`config.mk`:
```
export PLATFORM = ihp-sg13g2
export DESIGN_NAME = interrupt_request_controller
export DESIGN_NICKNAME = d
export VERILOG_FILES = /design/src/rtl/interrupt_request_controller.sv
export SDC_FILE = /design/constraint.sdc
export NUM_CORES = 1
export LEC_CHECK = 0
export ABC_AREA = 1
export BUFFER_PORTS_ARGS = -buffer_cell sg13g2_buf_2
export CAP_MARGIN = 20
export CELL_PAD_IN_SITES_DETAIL_PLACEMENT = 1
export CELL_PAD_IN_SITES_GLOBAL_PLACEMENT = 2
export CORE_MARGIN = 20
export CORE_UTILIZATION = 31
export DETAILED_ROUTE_END_ITERATION = 10
export GPL_ROUTABILITY_DRIVEN = 0
export HOLD_SLACK_MARGIN = 0.15
export PLACE_DENSITY = 0.83
export SLEW_MARGIN = 20
export SYNTH_ARGS = -nofsm -noshare
export SYNTH_HDL_FRONTEND = slang
export SYNTH_SLANG_ARGS = --single-unit
```
`constraint.sdc`:
```
create_clock -name CLK -period 0.87 [get_ports CLK]
set_clock_uncertainty 0.05 [all_clocks]
set_input_delay 0.174 -clock CLK [delete_from_list [all_inputs] [get_ports CLK]]
set_output_delay 0.174 -clock CLK [all_outputs]
set_load 0.01 [all_outputs]
```
`src/rtl/interrupt_request_controller.sv`:
```
`default_nettype none
// ============================================================================
// Module      : interrupt_request_controller
// Description : Synchronises external interrupt requests, latches edges or
//               tracks levels, applies the enable mask and presents INT0
//               (non-maskable) and INT1 (maskable, lowest index first) to the
//               interrupt state machine. Reports the source taken on each
//               accepted maskable acknowledge.
// Revision    : 1.0 - initial release
// ============================================================================
module interrupt_request_controller #(
    parameter int               NSRC        = 4,
    parameter int               SYNC_STAGES = 2,
    parameter logic [NSRC-1:0]  EDGE_MODE   = {NSRC{1'b1}}
) (
    input  logic                      CLK,
    input  logic                      RESET,
    input  logic                      COMMIT,
    input  logic                      NMI_IN,
    input  logic [NSRC-1:0]           IRQ_IN,
    input  logic                      ACK0,
    input  logic                      ACK1,
    input  logic                      MASK_WR,
    input  logic [NSRC-1:0]           MASK_DATA,
    input  logic [NSRC-1:0]           PEND_CLR,
    output logic                      INT0,
    output logic                      INT1,
    output logic [NSRC-1:0]           PENDING,
    output logic [NSRC-1:0]           MASK,
    output logic [$clog2(NSRC)-1:0]   CAUSE,
    output logic                      CAUSE_VALID
);

    localparam int CW = $clog2(NSRC);

    // Synchroniser chains and the delayed copy used for edge detection
    logic [NSRC-1:0]        irq_sync [SYNC_STAGES];
    logic [SYNC_STAGES-1:0] nmi_sync;
    logic [NSRC-1:0]        irq_prev;
    logic                   nmi_prev;

    logic [NSRC-1:0]        irq_q;
    logic                   nmi_q;
    logic [NSRC-1:0]        irq_rise;
    logic                   nmi_rise;

    // Pending state: edge-mode bits are latched, level-mode bits follow the line
    logic [NSRC-1:0]        edge_pend;
    logic                   nmi_pend;

    // Acknowledge selection
    logic [NSRC-1:0]        pend_masked;
    logic [CW-1:0]          sel;
    logic                   ack1_take;
    logic                   ack0_take;
    logic [NSRC-1:0]        ack_clr;

    assign irq_q    = irq_sync[SYNC_STAGES-1];
    assign nmi_q    = nmi_sync[SYNC_STAGES-1];
    assign irq_rise = irq_q & ~irq_prev;
    assign nmi_rise = nmi_q & ~nmi_prev;

    assign PENDING     = (edge_pend & EDGE_MODE) | (irq_q & ~EDGE_MODE);
    assign pend_masked = PENDING & MASK;
    assign INT0        = nmi_pend;
    assign INT1        = |pend_masked;

    assign ack1_take = COMMIT & ACK1 & (|pend_masked);
    assign ack0_take = COMMIT & ACK0;
    assign ack_clr   = ack1_take ? ({{(NSRC-1){1'b0}}, 1'b1} << sel) : '0;

    // Priority encoder: lowest enabled pending index wins
    always_comb begin
        sel = '0;
        for (int i = NSRC - 1; i >= 0; i--) begin
            if (pend_masked[i]) begin
                sel = CW'(i);
            end
        end
    end

    // Input synchronisers and edge-detect history, free-running every cycle
    always_ff @(posedge CLK or posedge RESET) begin
        if (RESET) begin
            for (int k = 0; k < SYNC_STAGES; k++) begin
                irq_sync[k] <= '0;
            end
            nmi_sync <= '0;
            irq_prev <= '0;
            nmi_prev <= 1'b0;
        end else begin
            irq_sync[0] <= IRQ_IN;
            for (int k = 1; k < SYNC_STAGES; k++) begin
                irq_sync[k] <= irq_sync[k-1];
            end
            nmi_sync <= {nmi_sync[SYNC_STAGES-2:0], NMI_IN};
            irq_prev <= irq_q;
            nmi_prev <= nmi_q;
        end
    end

    // Edge pending bits: a new rise always beats a software or ack clear
    always_ff @(posedge CLK or posedge RESET) begin
        if (RESET) begin
            edge_pend <= '0;
        end else begin
            edge_pend <= ((edge_pend & ~(PEND_CLR | ack_clr)) | irq_rise) & EDGE_MODE;
        end
    end

    // Non-maskable pending flag: rise beats a committed ACK0
    always_ff @(posedge CLK or posedge RESET) begin
        if (RESET) begin
            nmi_pend <= 1'b0;
        end else if (nmi_rise) begin
            nmi_pend <= 1'b1;
        end else if (ack0_take) begin
            nmi_pend <= 1'b0;
        end
    end

    // Enable mask register, written regardless of COMMIT
    always_ff @(posedge CLK or posedge RESET) begin
        if (RESET) begin
            MASK <= '0;
        end else if (MASK_WR) begin
            MASK <= MASK_DATA;
        end
    end

    // Capture the serviced source on an accepted maskable acknowledge
    always_ff @(posedge CLK or posedge RESET) begin
        if (RESET) begin
            CAUSE       <= '0;
            CAUSE_VALID <= 1'b0;
        end else if (ack1_take) begin
            CAUSE       <= sel;
            CAUSE_VALID <= 1'b1;
        end
    end

endmodule
`default_nettype wire

```
==> results.py, run 1 <==
metrics = {
    "finish": {
        "areaGrowthSynthToFinish_pct": 45.5,
        "num_antenna_cells": 0,
        "nets": 169,
        "drive_gt1_share_pct": 44.3,
        "fill_cells": 350,
        "mostFrequentLayoutCells": "38 x buf_2, 19 x dfrbpq_1, 16 x dlygate4sd3_1",
        "fin_util_pct": 47.9,
        "layout_commonest_cell": "buf_2",
    },
    "flow_run": {
        "drv_cap": 0,
    },
    "global_route": {
        "gr-usage-all-layers_pct": 3.90,
        "metal2_usage_pct": 10.2,
        "grt_max_degree": 9,
        "grt_pass1_wl_mm": 5.48,
        "use_metal4_pct": 0,
        "grt_pass1_vias": 803,
        "antenna_found_initial": 0,
        "top_usage_layer": "Metal2",
        "grt.overflow.total": 0,
        "grt_use_metal3_pct": 5.96,
    },
    "setup_path": {
        "worst_path_most_repeated_cell": "nand2_2",
        "worstSetupPathType": "register to output port",
        "worstPathCellList": "nand2_2, nand2_2, nand2b_2, buf_8",
        "crit_path_max_incr_delay_ns": 0.19,
        "reg2reg_to": "PENDING[2]",
        "reg2reg_depth": 7,
        "cp_top_family": "simple AND/OR/NAND/NOR gates",
        "ff2ff_setup_slack_ns": 0.04,
        "reg2reg_from": "MASK[2]",
        "worstPathRequired_ns": 0.65,
        "crit_buf_inv": 1,
        "crit_path_max_fanout": 2,
        "cp.arrival_ns": 0.67,
        "end_kind": "output port",
        "critPathSlowestCell": "dfrbpq_2",
        "cp-start-kind": "register",
    },
    "cts": {
        "clock_latency_ns": 0.19,
        "cts_max_path_buffers": 2,
        "root_buffer": "buf_4",
        "cts-htree-levels": 2,
        "cts_tree": "built",
        "cts_buffers": 5,
        "numClockSinks": 27,
        "clkSlewWorstSetupHoldPaths_ns": 0.05,
    },
    "floorplan": {
        "core_um2": 5410,
        "io_pins": 32,
        "dieArea_um2": 13400,
        "rows": 19,
        "num_tap_cells": 0,
        "fp.dieW_um": 116,
        "die_h_um": 116,
        "start_util_pct": 33.0,
    },
    "hold_path": {
        "holdPathStages": 0,
        "hp-class": "register to register",
        "hold_end": "nmi_sync[1]",
        "min_from": "nmi_sync[0]",
    },
    "power_and_ir_drop": {
        "p_per_area_nw_per_um2": 988,
        "total_power_mw": 2.56,
        "cellLeakagePower_nw": 183,
        "peakVddDrop_mv": 6.16,
    },
    "detailed_routing": {
        "metal2_length_mm": 2.19,
        "initialDrtViolationCount": 28,
        "route.metal3.wl_mm": 1.50,
        "totalWireLength_mm": 3.69,
        "drtAntennaViolNets": 0,
        "wl_per_cell_um": 24.8,
        "drcViolationCount": 0,
        "wl_metal4_um": 0,
        "drt-pass1-iter-count": 2,
        "num_vias": 739,
        "viasPerCell": 4.96,
    },
    "synthesis": {
        "synth.top_cell.area_share_pct": 74.2,
        "synthTopCellsByArea": "dfrbpq_1 74%, nand2_1 6.5%, nand2_2 3.7%",
        "yosysSeqAreaShare_pct": 74.2,
        "syn_nets": 96,
        "yosysWarnings": 1,
        "synth.ff_latch_count": 27,
        "syn_area_per_cell_um2": 23.2,
        "yosys.area.top_type": "dfrbpq_1",
        "synth.distinct_cells": 14,
        "netlist_area_um2": 1780,
        "syn_inst": 77,
    },
    "outcome": {
        "violations": "setup timing",
        "status": "finished with violations",
    },
    "timing": {
        "fin_crit_sh_pct": 103,
        "final.setup.tns_ns": -0.0264,
        "finalHoldViolations": 0,
        "drv_fanout": 0,
        "setup_viol": 2,
        "maxClockFrequency_mhz": 1120,
        "holdWs_ns": 0.150,
        "setup_ws_ns": -0.0246,
        "slew_headroom_pct": 95.4,
        "worst_pin_slew_ns": 0.115,
        "period_needed_ns": 0.895,
        "rsz0062_at_grt": "true",
        "slew_violations": 0,
    },
    "placed_design": {
        "dpl_worst_slack_ns": 0.104,
        "detailed_place_hpwl_mm": 2.54,
        "io_buffers": 31,
    },
}
[cell type report]
cell class	instances	area (µm²)	share of cell area, %
flip-flops and latches	27	1340	51.5
repair buffers	66	709	27.3
clock inverters	1	5.44	0.210
inverters	6	36.3	1.40
multi-input cells	44	434	16.7
clock buffers	5	72.6	2.80
[per-layer routing]
| metal | part of all wire (%) | up-vias |
|---|---|---|
| Metal4 | 0 | 0 |
| Metal3 | 41 | 0 |
| Metal5 | 0 | - |
| Metal2 | 59 | 326 |
| Metal1 | - | 413 |
[power by group]
group	internal, mW	switching [mW]
sequential	1.76	0.0296
combinational	0.179	0.138
clock	0.216	0.244
total	2.15	0.411
[synthesized netlist by cell type]
master,instances
a21oi_1,1
a21oi_2,2
dfrbpq_1,27
inv_1,5
inv_2,1
mux2_1,2
mux2_2,1
nand2_1,16
nand2_2,6
nand2b_1,5
nand2b_2,1
nand3_1,2
nor2b_1,2
o21ai_1,6
[worst max path at each step]
stage | to | start | slack [ns] | cells past startpoint
floorplan | CAUSE[0] | MASK[2] | 0.13 | 6
CTS | INT1 | PENDING[2] | -0.02 | 4
global placement | PENDING[1] | COMMIT | 0.10 | 6
global route | INT1 | PENDING[3] | -0.07 | 4
finish | INT1 | MASK[3] | -0.02 | 4
detailed placement | PENDING[1] | COMMIT | 0.10 | 6
[registers in the layout (all words and copies together), names as in the netlist]
name         count
MASK             4
PENDING          4
irq_prev         4
irq_q            4
irq_sync         4
CAUSE            2
nmi_sync         2
CAUSE_VALID      1
INT0             1
nmi_prev         1
[through the flow]
step                instance area, µm²  cells
global placement                  2100    112
CTS                               2550    146
floorplan                         1790     77
global route                      2590    149
detailed placement                2100    112
finish                            2590    149
[kinds of logic after synthesis]
| group | count (synthesis) | synth area share (%) |
|---|---|---|
| compound gates | 9 | 5.19 |
| buf+inv | 6 | 1.93 |
| flops | 27 | 74.2 |
| mux | 3 | 3.15 |
| simple gates | 32 | 15.6 |
[worst reg2reg max path, stage delays in order, from the launching register on]
cell and delay [ns]:
dfrbpq_2 0.20, nand2_2 0.06, buf_1 0.07, buf_2 0.08
a21oi_2 0.08, nand3_1 0.10, nand2_1 0.05, nand2_1 0.04
[what timing repair did]
item | CTS | global route
gates resized for setup | 10 | 5
setup buffers | 12 | 3
pin swaps | 3 | 8
setup endpoints to repair | 1 | 3
hold endpoints to repair | 15 | 0
hold buffers | 16 | 0
Power figures use the tool's default switching activity.
==> run 2: changes to the inputs <==
CTS_CLUSTER_DIAMETER = 60   (was not set)
SETUP_SLACK_MARGIN = 0.1   (was not set)
SKIP_CTS_REPAIR_TIMING = 1   (was not set)
==> results.py, run 2 (synthesized netlist as in run 1, its figures left out) <==
metrics = {
    "global_route": {
        "grt_pass1_vias": 690,
        "grt.overflow.total": 0,
        "grt_max_degree": 9,
        "grt_pass1_wl_mm": 4.69,
        "antenna_found_initial": 0,
        "gr-usage-all-layers_pct": 3.35,
    },
    "timing": {
        "finalHoldViolations": 0,
        "slew_headroom_pct": 94.8,
        "worst_pin_slew_ns": 0.131,
        "maxClockFrequency_mhz": 1100,
        "period_needed_ns": 0.910,
        "setup_viol": 2,
        "setup_ws_ns": -0.0404,
        "drv_fanout": 0,
        "rsz0062_at_grt": "true",
        "slew_violations": 0,
        "fin_crit_sh_pct": 105,
    },
    "placed_design": {
        "io_buffers": 31,
        "detailed_place_hpwl_mm": 2.54,
        "dpl_worst_slack_ns": 0.104,
    },
    "finish": {
        "num_antenna_cells": 0,
        "seqCellArea_um2": 1340,
        "areaGrowthSynthToFinish_pct": 49.0,
        "multi_input_comb_area_um2": 441,
        "layout_commonest_cell": "buf_2",
        "fin_util_pct": 49.1,
        "nets": 173,
        "drive_gt1_share_pct": 43.8,
        "fill_cells": 353,
        "mostFrequentLayoutCells": "34 x buf_2, 19 x dfrbpq_1, 18 x buf_1",
    },
    "floorplan": {
        "num_tap_cells": 0,
        "io_pins": 32,
        "fp.dieW_um": 116,
        "die_h_um": 116,
        "dieArea_um2": 13400,
        "start_util_pct": 33.0,
        "rows": 19,
        "core_um2": 5410,
    },
    "detailed_routing": {
        "drcViolationCount": 0,
        "wl_per_cell_um": 25.3,
        "initialDrtViolationCount": 22,
        "totalWireLength_mm": 3.88,
        "drtAntennaViolNets": 0,
        "viasPerCell": 5.14,
        "drt-pass1-iter-count": 4,
        "num_vias": 786,
    },
    "cts": {
        "root_buffer": "buf_4",
        "clock_latency_ns": 0.19,
        "cts-htree-levels": 2,
        "cts_tree": "built",
        "clkSlewWorstSetupHoldPaths_ns": 0.05,
        "cts_max_path_buffers": 2,
        "cts_buffers": 5,
        "numClockSinks": 27,
    },
    "flow_run": {
        "drv_cap": 0,
    },
    "setup_path": {
        "end_kind": "output port",
        "worstPathRequired_ns": 0.65,
        "cp.arrival_ns": 0.69,
        "crit_path_max_fanout": 3,
        "cp-start-kind": "register",
        "worstSetupPathType": "register to output port",
    },
    "power_and_ir_drop": {
        "cellLeakagePower_nw": 178,
        "p_per_area_nw_per_um2": 979,
        "peakVddDrop_mv": 5.82,
    },
    "hold_path": {
        "hp-class": "input pin to register",
    },
    "outcome": {
        "violations": "setup timing",
        "status": "finished with violations",
    },
}
## run 2: worst paths after layout
| path | from | endpoint | slack, ns | depth (start not counted) |
|---|---|---|---|---|
| max | PENDING[3] | INT1 | -0.04 | 4 |
| min | PEND_CLR[2] | PENDING[2] | 0.13 | 4 |
| max reg2reg | PENDING[1] | PENDING[3] | -0.03 | 8 |
| min reg2reg | irq_sync[5] | irq_q[1] | 0.15 | 0 |
| max in group asynchronous | RESET | irq_q[2] | 0.40 | 3 |
| min in group asynchronous | RESET | irq_sync[5] | 0.17 | 2 |
## run 2: critical path: stages (launching register included)
cell and delay, ns:
dfrbpq_2 0.20, nand2_2 0.05, nand2_2 0.04, nand2b_2 0.11, buf_8 0.08
## run 2: metrics by stage
stage	power [mW]	TNS, ns	hold slack (ns)	cells	cell area, µm²
after floorplan	1.90	0	0.134	77	1790
after global placement	2.01	0	0.135	112	2100
after detailed placement	2.02	0	0.135	112	2100
after CTS	2.48	-0.0969	0.00986	118	2180
after global routing	2.70	-0.339	0.133	153	2660
final	2.60	-0.0660	0.125	153	2660
## run 2: area by class of cell
| class | instances | area share (%) |
|---|---|---|
| multi-input combinational | 44 | 16.6 |
| sequential | 27 | 50.3 |
| inverter | 6 | 1.50 |
| clock inverter | 1 | 0.205 |
| clock buffer | 5 | 2.73 |
| timing repair buffer | 70 | 28.7 |
## run 2: per-layer routing
| metal | GRT usage, % | routed length, µm |
|---|---|---|
| Metal2 | 7.95 | 2310 |
| Metal3 | 5.70 | 1540 |
| Metal4 | 0 | 25 |
| Metal5 | 0 | 0 |
## run 2: power by group
group | switching (mW) | internal (mW) | total (mW)
Sequential | 0.0362 | 1.76 | 1.79
Combinational | 0.146 | 0.204 | 0.350
Clock | 0.242 | 0.216 | 0.458
Total | 0.425 | 2.18 | 2.60
